## src/rtl/pixel_clip_fifo.sv

```systemverilog
// pixel_clip_fifo: clips signed pixel requests to the screen, buffers survivors, strobes them to vga_adapter.
// Ports: clock/resetn (async active-low); start begins a shape; hold stalls the output side;
// in_valid/in_ready/in_x/in_y/in_colour/in_last form the request handshake; vga_x/vga_y/vga_colour/vga_plot
// drive the adapter; done is set once the last pixel has drained; clipped_count counts discarded pixels
// (saturating); level is the FIFO occupancy.
module pixel_clip_fifo #(
    parameter int DEPTH   = 16,
    parameter int COORD_W = 9,
    parameter int X_MAX   = 159,
    parameter int Y_MAX   = 119
) (
    input  logic                       clock,
    input  logic                       resetn,
    input  logic                       start,
    input  logic                       hold,
    input  logic                       in_valid,
    output logic                       in_ready,
    input  logic signed [COORD_W-1:0]  in_x,
    input  logic signed [COORD_W-1:0]  in_y,
    input  logic [2:0]                 in_colour,
    input  logic                       in_last,
    output logic [7:0]                 vga_x,
    output logic [6:0]                 vga_y,
    output logic [2:0]                 vga_colour,
    output logic                       vga_plot,
    output logic                       done,
    output logic [15:0]                clipped_count,
    output logic [$clog2(DEPTH):0]     level
);
    localparam int AW = $clog2(DEPTH);
    localparam logic signed [COORD_W-1:0] XM = COORD_W'(X_MAX);
    localparam logic signed [COORD_W-1:0] YM = COORD_W'(Y_MAX);
    typedef enum logic [1:0] {IDLE, RUN, DRAIN, DONE} state_t;
    state_t state, state_nx;
    logic [17:0] mem [DEPTH];
    logic [AW-1:0] wr_ptr, rd_ptr;
    logic acc, on_screen, push, pop, restart;
    assign in_ready  = (state == RUN) && (level < (AW+1)'(DEPTH));
    assign acc       = in_valid && in_ready;
    // sign bit clear means >= 0; upper bound is a signed compare at full coordinate width
    assign on_screen = !in_x[COORD_W-1] && !in_y[COORD_W-1] && (in_x <= XM) && (in_y <= YM);
    assign push      = acc && on_screen;
    assign pop       = !hold && (level != '0);
    assign restart   = start && (state == IDLE || state == DONE);
    assign done      = (state == DONE);
    always_comb begin
        state_nx = state;
        case (state)
            IDLE:  state_nx = start ? RUN : IDLE;
            RUN:   state_nx = (acc && in_last) ? DRAIN : RUN;
            DRAIN: state_nx = (level == '0) ? DONE : DRAIN;
            DONE:  state_nx = start ? RUN : DONE;
            default: state_nx = IDLE;
        endcase
    end
    always_ff @(posedge clock) begin
        if (push) mem[wr_ptr] <= {in_x[7:0], in_y[6:0], in_colour};
    end
    always_ff @(posedge clock or negedge resetn) begin
        if (!resetn) begin
            state         <= IDLE;
            wr_ptr        <= '0;
            rd_ptr        <= '0;
            level         <= '0;
            clipped_count <= '0;
            vga_x         <= '0;
            vga_y         <= '0;
            vga_colour    <= '0;
            vga_plot      <= 1'b0;
        end else begin
            state    <= state_nx;
            vga_plot <= pop;
            level    <= level + {{AW{1'b0}}, push} - {{AW{1'b0}}, pop};
            if (push) wr_ptr <= wr_ptr + 1'b1;
            if (pop) begin
                rd_ptr <= rd_ptr + 1'b1;
                {vga_x, vga_y, vga_colour} <= mem[rd_ptr];
            end
            if (restart) clipped_count <= '0;
            else if (acc && !on_screen && clipped_count != 16'hFFFF) clipped_count <= clipped_count + 1'b1;
        end
    end
endmodule

```

## config.mk

```make
export PLATFORM = ihp-sg13g2
export DESIGN_NAME = pixel_clip_fifo
export DESIGN_NICKNAME = d
export VERILOG_FILES = /design/src/rtl/pixel_clip_fifo.sv
export SDC_FILE = /design/constraint.sdc
export NUM_CORES = 1
export LEC_CHECK = 0
export BUFFER_PORTS_ARGS = -buffer_cell sg13g2_buf_1
export CAP_MARGIN = 25
export CORE_AREA = 20 20 273 276
export CTS_CLUSTER_DIAMETER = 120
export DETAILED_ROUTE_END_ITERATION = 7
export DIE_AREA = 0 0 293 296
export PLACE_DENSITY_LB_ADDON = 0.25
export SLEW_MARGIN = 10
export SYNTH_ARGS = -nofsm -noshare
export SYNTH_HDL_FRONTEND = slang
export SYNTH_SLANG_ARGS = --single-unit
```

## constraint.sdc

```tcl
create_clock -name clock -period 1.8 [get_ports clock]
set_input_delay 0.36 -clock clock [delete_from_list [all_inputs] [get_ports clock]]
set_output_delay 0.36 -clock clock [all_outputs]
set_load 0.1 [all_outputs]
```

**After elaboration in Yosys (flattened, before gate mapping)**

Memories as Yosys holds them, arrays and structs flattened. A register that Yosys moved wholly into a read port is not among the register bits.
Cells that the tools add are included.

- $add $sub $neg: 5
- Magnitude comparators: 3
- Eq/ne operators: 4
- Muxes and demuxes: 9
- Reduce and logical (&&, ||, !) cells: 21

Operators with widths:

| kind | count |
|---|---|
| $mux 16 | 2 |
| $add 16x1->16 const B | 1 |
| $ne 16x16->1 const B | 1 |
| $logic_and 1x1->1 | 11 |
| $le 9x8->1 const B | 1 |
| $le 9x9->1 const B | 1 |
| $add 4x1->4 const B | 2 |
| $pmux 2 s4 | 1 |
| $add 5x1->5 | 1 |
| $logic_not 1->1 | 5 |
| $logic_not 5->1 | 1 |
| $lt 5x5->1 const B | 1 |
| $reduce_bool 5->1 | 1 |
| $sub 5x1->5 | 1 |
| $eq 2x2->1 const B | 2 |
| $mux 1 | 4 |
| $mux 2 | 2 |
| $eq 2x1->1 const B | 1 |
| $logic_not 2->1 | 1 |
| $reduce_bool 2->1 | 1 |
| $logic_or 1x1->1 | 1 |

- Register bits: 32
- Bits in writable memories: 288
- Input bits: 27
- Word-level logic and storage cells: 49
- Memories kept: 1

Memories:

| memory | depth | width | read ports | clocked after memory_dff | wr ports | RTL line | source |
|---|---|---|---|---|---|---|---|
| mem | 16 | 18 | 1 | 1 | 1 | 35 | `logic [17:0] mem [DEPTH];` |

**Depth between registers and ports, before layout**

Gate-level depths: netlist (run 1).

- Depth after elaboration: 9
- Gate-level depth with buffers: 10
- Mapped depth without buffers: 5

**Least setup slack after synthesis (run 1)**

OpenSTA, ideal clock, no wires.

- Path kind: register to output
- Start point: reg level[4]
- End point: out in_ready
- Data arrival time: 1.244 ns
- Required time: 1.440 ns
- Setup slack: 0.196 ns
- Cell stages (with the launch flop): 3
- Buffers on the path: 0
- Cells stage by stage: dfrbpq_1 nor2b_1 nor2b_1

- Longest elaborated chain between the ends: 2

Ends and longest elaborated chain:

| item | RTL line | source |
|---|---|---|
| start, declared | 28 | `output logic [$clog2(DEPTH):0] level` |
| start signal, assigned | 73 | `level <= level + {{AW{1'b0}}, push} - {{AW{1'b0}}, pop};` |
| $lt 5x5->1 | 38 | `assign in_ready = (state == RUN) && (level < (AW+1)'(DEPTH));` |
| $logic_and 1x1->1 | 38 |  |
| end, declared | 17 | `output logic in_ready,` |

Every way passes these cells.

**Worst setup path after layout (run 1)**

- Start point: in in_x[6]
- End point: mem mem[13][8]

- Longest elaborated chain between the ends: 6

Ends and longest elaborated chain:

| item | RTL line | source |
|---|---|---|
| start, declared | 18 | `input logic signed [COORD_W-1:0] in_x,` |
| $le 9x9->1 | 41 | `assign on_screen = !in_x[COORD_W-1] && !in_y[COORD_W-1] && (in_x <= XM) && (in_y <= YM);` |
| $logic_and 1x1->1 (2 in series) | 41 |  |
| $logic_and 1x1->1 | 42 | `assign push = acc && on_screen;` |
| $mux 1 | 57 | `if (push) mem[wr_ptr] <= {in_x[7:0], in_y[6:0], in_colour};` |
| $mux 1 (not written as such) | 57 |  |
| end, declared | 35 |  |

Every way passes these cells.

==> results of run 1 <==
## cells in the final DEF (no fill, tap or decap), types with 5 or more instances in the layout
cell	n
a21o_1	5
a21oi_1	11
and2_1	8
buf_1	162
buf_16	54
buf_2	29
buf_4	19
buf_8	39
dfrbpq_1	338
inv_1	14
mux2_1	311
mux4_1	90
nand2_1	12
nand3_1	21
nand4_1	5
nor2_1	20
nor2b_1	5
nor3_1	9
o21ai_1	10
tiehi	288
xnor2_1	10
## flip-flops by register name, indices dropped and copies added, names as in the netlist, 3 cells and up
name / cells
mem: 288
clipped_count: 16
vga_x: 8
vga_y: 7
level: 5
rd_ptr: 4
wr_ptr: 4
vga_colour: 3
## per-stage QoR
| stage | TNS [ns] | hold WS (ns) |
|---|---|---|
| 2_1_floorplan | 0 | 0.299 |
| 3_3_place_gp | -15.39 | 0.308 |
| 3_5_place_dp | -20.84 | 0.309 |
| 4_1_cts | 0 | 0.163 |
| 5_1_grt | 0 | 0.155 |
| 6_report | 0 | 0.206 |
## per-layer routing
metal | global-route usage | part of all wire | vias to the layer above
Metal2 | 0.169 | 0.49 | 4075
Metal5 | 0 | 0 | -
Metal1 | - | - | 4749
Metal3 | 0.134 | 0.49 | 77
Metal4 | 0.00103 | 0.015 | 0
## cells by family (layout without fill, tap and decap cells)
kind of cell    Yosys count  after routing  share of synthesized area
mux                     401            401                      0.318
flops                   338            338                      0.580
buf+inv                 124            317                     0.0492
simple gates            106            106                     0.0349
compound gates           30             30                     0.0107
xor+xnor                 13             13                    0.00661
other cells               1            288                   0.000254
## power by group
part	switching (W)	internal, W	total, W
logic	0.00216	0.00283	0.00500
clock network	0.00221	0.00430	0.00651
registers	0.000367	0.0112	0.0115
total	0.00474	0.0183	0.0230
## path summary, 6_finish.rpt
path                       startpoint                to  cells after the start
min                           in_last          state[0]                      2
max                           in_x[6]        mem[13][8]                      9
max in group asynchronous      resetn         wr_ptr[3]                      3
min in group asynchronous      resetn          vga_x[3]                      1
max reg2reg                  state[1]  clipped_count[5]                      8
min reg2reg                  vga_y[5]          vga_y[5]                      1
## critical path, delay by kind of cell
family / cells / cell delay, ns
mux: 1 / 0.19
compound gates: 1 / 0.25
simple gates: 3 / 0.47
buf+inv: 4 / 0.55
## repair_timing
action | 4_1_cts | 5_1_grt
hold endpoints to repair | 0 | 0
setup buffers | 0 | 0
setup endpoints to repair | 0 | 5
resized for setup | 0 | 2
## final cells by class
cell class / count / area, µm²
clock buffer: 58 / 2430
fill: 3208 / 29600
inverter: 14 / 76.2
multi-input combinational: 550 / 10600
sequential: 338 / 16600
tie: 288 / 2090
timing repair buffer: 245 / 2650
==> impl_metrics.tcl, run 1 <==
set metrics [dict create \
    synthTopCellsByArea "dfrbpq_1 58%, mux2_1 20%, mux4_1 12%" \
    power_leakage_nw 2100 \
    metal2Wirelength_um 24500 \
    nWellTaps 0 \
    diodes 0 \
    yosys.area.top_type "dfrbpq_1" \
    maxCapViolCount 0 \
    via_count 8901 \
    stdcell_count 1493 \
    initial_core_util 0.446 \
    synth_cells 1013 \
    portBuffers 68 \
    clkLatencyLatePin_ns 0.33 \
    hp-class "in -> reg" \
    dp_slack_ns -0.127 \
    ir_worst_vdd_uv 8130 \
    detailed_place_hpwl_um 38000 \
    first_pass_iters 4 \
    yosysTopAreaCellShare 0.580 \
    cts_hold_buf 0 \
    cts.sinks 338 \
    cts_buffers 52 \
    root_buffer "buf_8" \
    grt_pass1_wl_um 75600 \
    ys.flop_type "dfrbpq_1" \
    die-area_um2 86700 \
    area_growth_pct 20.5 \
    rows 67 \
    critPathLaunchType "input pin" \
    utilization 0.538 \
    wire_per_inst_um 33.3 \
    rsz0062_at_grt "no" \
    cpPeakStageDelay_ns 0.25 \
    totalPowerFinal_w 0.0230 \
    worstPathArrival_ns 1.82 \
    r2r_setup_slack_ns 0.19 \
    crit_slowest_cell "o21ai_1" \
    worstSetupEndpointType "register" \
    fanout_violations 0 \
    coreArea_um2 63900 \
    outcome "finished, final reports clean" \
    cp_max_fo 8 \
    final-hold-violation-count 0 \
    route.detailed.drc 0 \
    setup_violations 0 \
    clk_pin_slew_ns 0.03 \
    slew_viol_final 0 \
    antenna_found_initial 0 \
    die_x_um 293 \
    synth_common_cells "338 x dfrbpq_1, 311 x mux2_1, 90 x mux4_1" \
    synth_cell_types 33 \
    period_share 0.900 \
    slew_headroom 0.828 \
    overflow 0 \
    grt_max_degree 9 \
    crit_chain "buf_1 > o21ai_1 > buf_4 > and3_1 > buf_1 > nand3_1 > nor2_1 > buf_4 > mux2_1" \
    ant_nets 0 \
    wl_metal4_um 740 \
    drive_gt1_frac 0.100 \
    grt_pass1_vias 10200 \
    totalWireLength_um 49700 \
    fin_worst_skew_ns 0.0108 \
    place_area_um2 31900 \
    critical_path_class "in -> reg" \
    place_inst 1435 \
    synth_most_common_cell "dfrbpq_1" \
    htree_levels 3 \
    cts_tree "done" \
    final_nets 1516 \
    cts_max_path_buffers 3 \
    yosysWarnings 1 \
    setup_ws_ns 0.180 \
    routabilityCongestion 0.468 \
    wl_metal3_um 24500 \
    io_pins 69 \
    die_h_um 296 \
    finalCriticalPeriod_ns 1.62 \
    ys_ff_latch 338 \
    track_usage 0.0754 \
    syn_area_um2 28500 \
    fin_area_um2 34400 \
    power_density_nw_per_um2 670 \
    tightest_slew_ns 0.431 \
    crit_required_ns 2.00 \
    via_per_inst 5.96 \
    drt_iter0_drc 313 \
    syn-mean-instance-area_um2 28.2 \
    fmax_mhz 617 \
    ys_seq_area_frac 0.580 \
]
(Power assumes the default switching activity.)
==> run 2: changes to the inputs <==
--- a/config.mk
+++ b/config.mk
@@ -8,7 +8,6 @@
 export BUFFER_PORTS_ARGS = -buffer_cell sg13g2_buf_1
 export CAP_MARGIN = 25
 export CORE_AREA = 20 20 273 276
-export CTS_CLUSTER_DIAMETER = 120
 export DETAILED_ROUTE_END_ITERATION = 7
 export DIE_AREA = 0 0 293 296
 export PLACE_DENSITY_LB_ADDON = 0.25
==> constraint.sdc (replaced) <==
create_clock -name clock -period 1.95 [get_ports clock]
set_input_delay 0.39 -clock clock [delete_from_list [all_inputs] [get_ports clock]]
set_output_delay 0.39 -clock clock [all_outputs]
set_load 0.1 [all_outputs]
==> run 2 against run 1 <==
Compared with the run above:
- worst hold slack better by 0.038 ns
- clock power is 7.7% lower
- setup slack better by 0.00091 ns
- largest cell class unchanged
==> impl_metrics.tcl, run 2 (synthesis gave the netlist of run 1 again) <==
set metrics [dict create \
    rsz0062_at_grt "no" \
    wl_metal4_um 313 \
    rows 67 \
    die-area_um2 86700 \
    fanout_violations 0 \
    critPathLaunchType "register" \
    route.detailed.drc 0 \
    outcome "finished, final reports clean" \
    track_usage 0.0739 \
    utilization 0.530 \
    switchingPower_w 0.00438 \
    portBuffers 68 \
    final_nets 1500 \
    io_pins 69 \
    cts_buffers 52 \
    mostFrequentLayoutCells "338 x dfrbpq_1, 311 x mux2_1, 288 x tiehi" \
    cts.sinks 338 \
    wl_metal3_um 24000 \
    pwr-share-comb 0.216 \
    p_sw_frac 0.206 \
    area_growth_pct 18.8 \
    power_leakage_nw 2110 \
    highest_layer "Metal5" \
    ant_nets 0 \
    clkPwrFrac 0.283 \
    drt_iter0_drc 288 \
    grt_pass1_vias 9846 \
    finalCriticalPeriod_ns 1.77 \
    totalWireLength_um 49000 \
    slew_headroom 0.827 \
    share_seq_of_total_power 0.502 \
    worstPathArrival_ns 1.98 \
    diodes 0 \
    tightest_slew_ns 0.434 \
    nWellTaps 0 \
    hp-class "in -> reg" \
    fin_area_um2 33900 \
    htree_levels 3 \
    coreArea_um2 63900 \
    power_density_nw_per_um2 627 \
    period_share 0.907 \
    root_buffer "buf_8" \
    maxCapViolCount 0 \
    final_common_cell "dfrbpq_1" \
    ir_worst_vdd_uv 8570 \
    critical_path_class "reg -> reg" \
    initial_core_util 0.446 \
    overflow 0 \
    internal-power_w 0.0169 \
    postCtsSetupBuffers 0 \
    place_area_um2 31500 \
    die_x_um 293 \
    setup_violations 0 \
    crit_required_ns 2.16 \
    final-hold-violation-count 0 \
    cts_hold_buf 0 \
    top_regs "mem: 288 flops, clipped_count: 16 flops, vga_x: 8 flops" \
    largest_reg_flops 288 \
    fmax_mhz 565 \
    cp_max_fo 7 \
    multi_input_area_um2 10600 \
    via_count 8796 \
    metal2Wirelength_um 24600 \
    wire_per_inst_um 33.2 \
    cts_max_path_buffers 3 \
    grt_max_degree 9 \
    cts_tree "done" \
    worstSetupEndpointType "register" \
    drive_gt1_frac 0.0853 \
    clkLatencyLatePin_ns 0.33 \
    fillerInstances 3237 \
    routabilityCongestion 0.467 \
    die_h_um 296 \
    ctsResizeCount 0 \
    registers.top_by_ff_count "mem" \
    ff_latch_area_um2 16600 \
    via_per_inst 5.96 \
    antenna_found_initial 0 \
    finalSetupTns_ns 0 \
    clk_pin_slew_ns 0.03 \
    first_pass_iters 4 \
    slew_viol_final 0 \
    grt_pass1_wl_um 74000 \
    detailed_place_hpwl_um 37400 \
    fin_worst_skew_ns 0.0124 \
]
[run 2: layout make-up]
class,count,area share
Sequential cell,338,0.489
Multi-Input combinational cell,550,0.312
Clock buffer,58,0.0719
Timing Repair Buffer,229,0.0639
Tie cell,288,0.0617
Inverter,14,0.00225
[run 2: routing by layer]
layer,vias up,track usage
Metal1,4707,-
Metal2,4010,0.166
Metal3,68,0.132
Metal4,11,0.000489
Metal5,-,0
[run 2: critical path, cell delays in order, from the launching register on]
cell	delay (ns)
dfrbpq_1	0.24
nor2b_1	0.23
nand2_1	0.23
buf_1	0.22
a221oi_1	0.25
buf_1	0.22
nand3_1	0.12
mux2_1	0.15
[run 2: worst paths after layout]
check                          from               end  slack, ns  cells past startpoint
setup / recovery           state[0]  clipped_count[3]       0.18                      7
hold / removal              in_last          state[0]       0.24                      2
setup reg to reg           state[0]  clipped_count[3]       0.18                      7
hold reg to reg            vga_y[6]          vga_y[6]       0.31                      1
max in group asynchronous    resetn         rd_ptr[0]       1.10                      3
min in group asynchronous    resetn          vga_x[4]       0.45                      1
[run 2: power by group through the flow]
stage,sequential [W],combinational (W),clock [W]
2_1_floorplan,0.0111,0.00335,0
3_3_place_gp,0.0107,0.00460,0
3_5_place_dp,0.0107,0.00461,0
4_1_cts,0.0107,0.00462,0.00607
5_1_grt,0.0107,0.00480,0.00630
6_report,0.0107,0.00458,0.00601
[run 2: metrics by stage]
| step | cells | setup WS (ns) | total power [W] | hold WS (ns) |
|---|---|---|---|---|
| after CTS | 1477 | 0.209 | 0.0214 | 0.207 |
| after global placement | 1419 | -0.0673 | 0.0153 | 0.305 |
| after floorplan | 1300 | 0.316 | 0.0144 | 0.299 |
| after detailed placement | 1419 | -0.0818 | 0.0154 | 0.310 |
| after global routing | 1477 | 0.0741 | 0.0218 | 0.197 |
| final | 1477 | 0.181 | 0.0212 | 0.245 |
==> run 3: changes to the inputs <==
--- a/config.mk
+++ b/config.mk
@@ -7,9 +7,9 @@
 export LEC_CHECK = 0
 export BUFFER_PORTS_ARGS = -buffer_cell sg13g2_buf_1
 export CAP_MARGIN = 25
-export CORE_AREA = 20 20 273 276
+export CORE_AREA = 20 20 234 322
 export DETAILED_ROUTE_END_ITERATION = 7
-export DIE_AREA = 0 0 293 296
+export DIE_AREA = 0 0 254 342
 export PLACE_DENSITY_LB_ADDON = 0.25
 export SLEW_MARGIN = 10
 export SYNTH_ARGS = -nofsm -noshare
==> run 3 against run 2 <==
Compared with the run above:
- via count increased by 0.72%
- worst hold slack improved by 0.020 ns
- core utilization increased by 0.53 points
- first-iteration DRC count decreased by 1.0%
- maximum frequency increased by 3.6%
- clock power increased by 6.7%
- global-route usage increased by 0.33 points
- sequential power about the same
- combinational power decreased by 2%
- final area increased by 0.74%
- register-to-register slack improved by 0.18 ns
- critical path type is now in -> reg
- largest power group unchanged
==> impl_metrics.tcl, run 3 (synthesis gave the netlist of run 1 again) <==
set metrics [dict create \
    route.detailed.drc 0 \
    worstPathArrival_ns 1.86 \
    totalWireLength_um 50200 \
    maxCapViolCount 0 \
    grt_max_degree 9 \
    outcome "finished, final reports clean" \
    place_inst 1415 \
    crit_chain "buf_1 > o21ai_1 > buf_2 > and3_1 > buf_1 > nand3_1 > nor2_1 > buf_2 > buf_2 > mux2_1" \
    htree_levels 3 \
    crit_required_ns 2.10 \
    clkLatencyLatePin_ns 0.28 \
    ir_worst_vdd_uv 14400 \
    setup_violations 0 \
    power_density_nw_per_um2 632 \
    rsz0062_at_grt "no" \
    area_growth_pct 19.7 \
    finalSetupTns_ns 0 \
    cp_max_fo 4 \
    die-area_um2 86900 \
    cts_tree "done" \
    slew_headroom 0.826 \
    diodes 0 \
    fanout_violations 0 \
    rows 79 \
    mostFrequentLayoutCells "338 x dfrbpq_1, 311 x mux2_1, 288 x tiehi" \
    via_per_inst 6.01 \
    crit_top_cell "buf_2" \
    die_x_um 254 \
    worstSetupEndpointType "register" \
    postCtsSetupBuffers 0 \
    cts.sinks 338 \
    grt.busiest_layer "Metal2" \
    place_area_um2 31500 \
    ff_latch_area_um2 16600 \
    finalCriticalPeriod_ns 1.71 \
    track_usage 0.0772 \
    multi_input_area_um2 10600 \
    slew_viol_final 0 \
    grt_pass1_vias 9816 \
    period_share 0.876 \
    drive_gt1_frac 0.0957 \
    ant_nets 0 \
    hp-class "in -> reg" \
    drt_iter0_drc 285 \
    initial_core_util 0.447 \
    final-hold-violation-count 0 \
    overflow 0 \
    portBuffers 68 \
    fmax_mhz 585 \
    critPathLaunchType "input pin" \
    cts_hold_buf 0 \
    gr-usage-metal4 0 \
    io_pins 69 \
    top_regs "mem: 288 flops, clipped_count: 16 flops, vga_x: 8 flops" \
    use_metal3 0.112 \
    cpPeakStageDelay_ns 0.23 \
    first_pass_iters 4 \
    die_h_um 342 \
    gr-usage-metal2 0.208 \
    wire_per_inst_um 34.1 \
    critical_path_class "in -> reg" \
    registers.top_by_ff_count "mem" \
    tightest_slew_ns 0.436 \
    crit_slowest_cell "o21ai_1" \
    antenna_found_initial 0 \
    largest_reg_flops 288 \
    coreArea_um2 63800 \
    routabilityCongestion 0.470 \
    cts_buffers 52 \
    final_nets 1496 \
    cts_max_path_buffers 3 \
    final_common_cell "dfrbpq_1" \
    stdcell_count 1473 \
    detailed_place_hpwl_um 37500 \
    ctsResizeCount 0 \
    clk_pin_slew_ns 0.02 \
    power_leakage_nw 2100 \
    utilization 0.535 \
    nWellTaps 0 \
    fillerInstances 3221 \
    grt_pass1_wl_um 76000 \
    fin_area_um2 34100 \
    root_buffer "buf_16" \
    via_count 8859 \
    fin_worst_skew_ns 0.00561 \
]
## run 3: changes by cell type in the layout (fill, tap and decap cells not counted), sizes merged
| cell | change |
|---|---|
| buf | -4 |
## run 3: layout make-up
class / instances / share of cell area
Sequential cell: 338 / 0.485
Inverter: 14 / 0.00223
Multi-Input combinational cell: 550 / 0.309
Tie cell: 288 / 0.0612
Clock buffer: 58 / 0.0771
Timing Repair Buffer: 225 / 0.0651
## run 3: report_power, final
group	switching (W)	internal, W
Clock	0.00209	0.00432
Combinational	0.00194	0.00256
Sequential	0.000357	0.0103
## run 3: critical path: cells and delay by family
| family | cells | cell delay [ns] |
|---|---|---|
| buffers and inverters | 5 | 0.60 |
| multiplexers | 1 | 0.17 |
| AO/OA/AOI/OAI | 1 | 0.23 |
| AND/OR/NAND/NOR | 3 | 0.48 |
## run 3: final timing paths
path | slack (ns) | startpoint | cells after the start | to
setup / recovery | 0.24 | in_x[6] | 10 | mem[10][1]
hold / removal | 0.26 | in_last | 2 | state[0]
setup reg to reg | 0.36 | state[0] | 8 | clipped_count[1]
hold reg to reg | 0.31 | vga_y[5] | 1 | vga_y[5]
max in group asynchronous | 1.07 | resetn | 3 | clipped_count[9]
min in group asynchronous | 0.45 | resetn | 1 | level[3]
## run 3: metrics by stage
| step | worst slack [ns] | power (W) | hold slack, ns |
|---|---|---|---|
| 2_1_floorplan | 0.316 | 0.0144 | 0.299 |
| 3_3_place_gp | -0.0412 | 0.0153 | 0.296 |
| 3_5_place_dp | -0.0836 | 0.0153 | 0.308 |
| 4_1_cts | 0.219 | 0.0217 | 0.223 |
| 5_1_grt | 0.108 | 0.0222 | 0.226 |
| 6_report | 0.242 | 0.0216 | 0.265 |
## run 3: routing by layer
metal	vias up	routed length, µm
Metal1	4722	-
Metal2	4061	28900
Metal3	76	20500
Metal5	-	0
Metal4	0	850
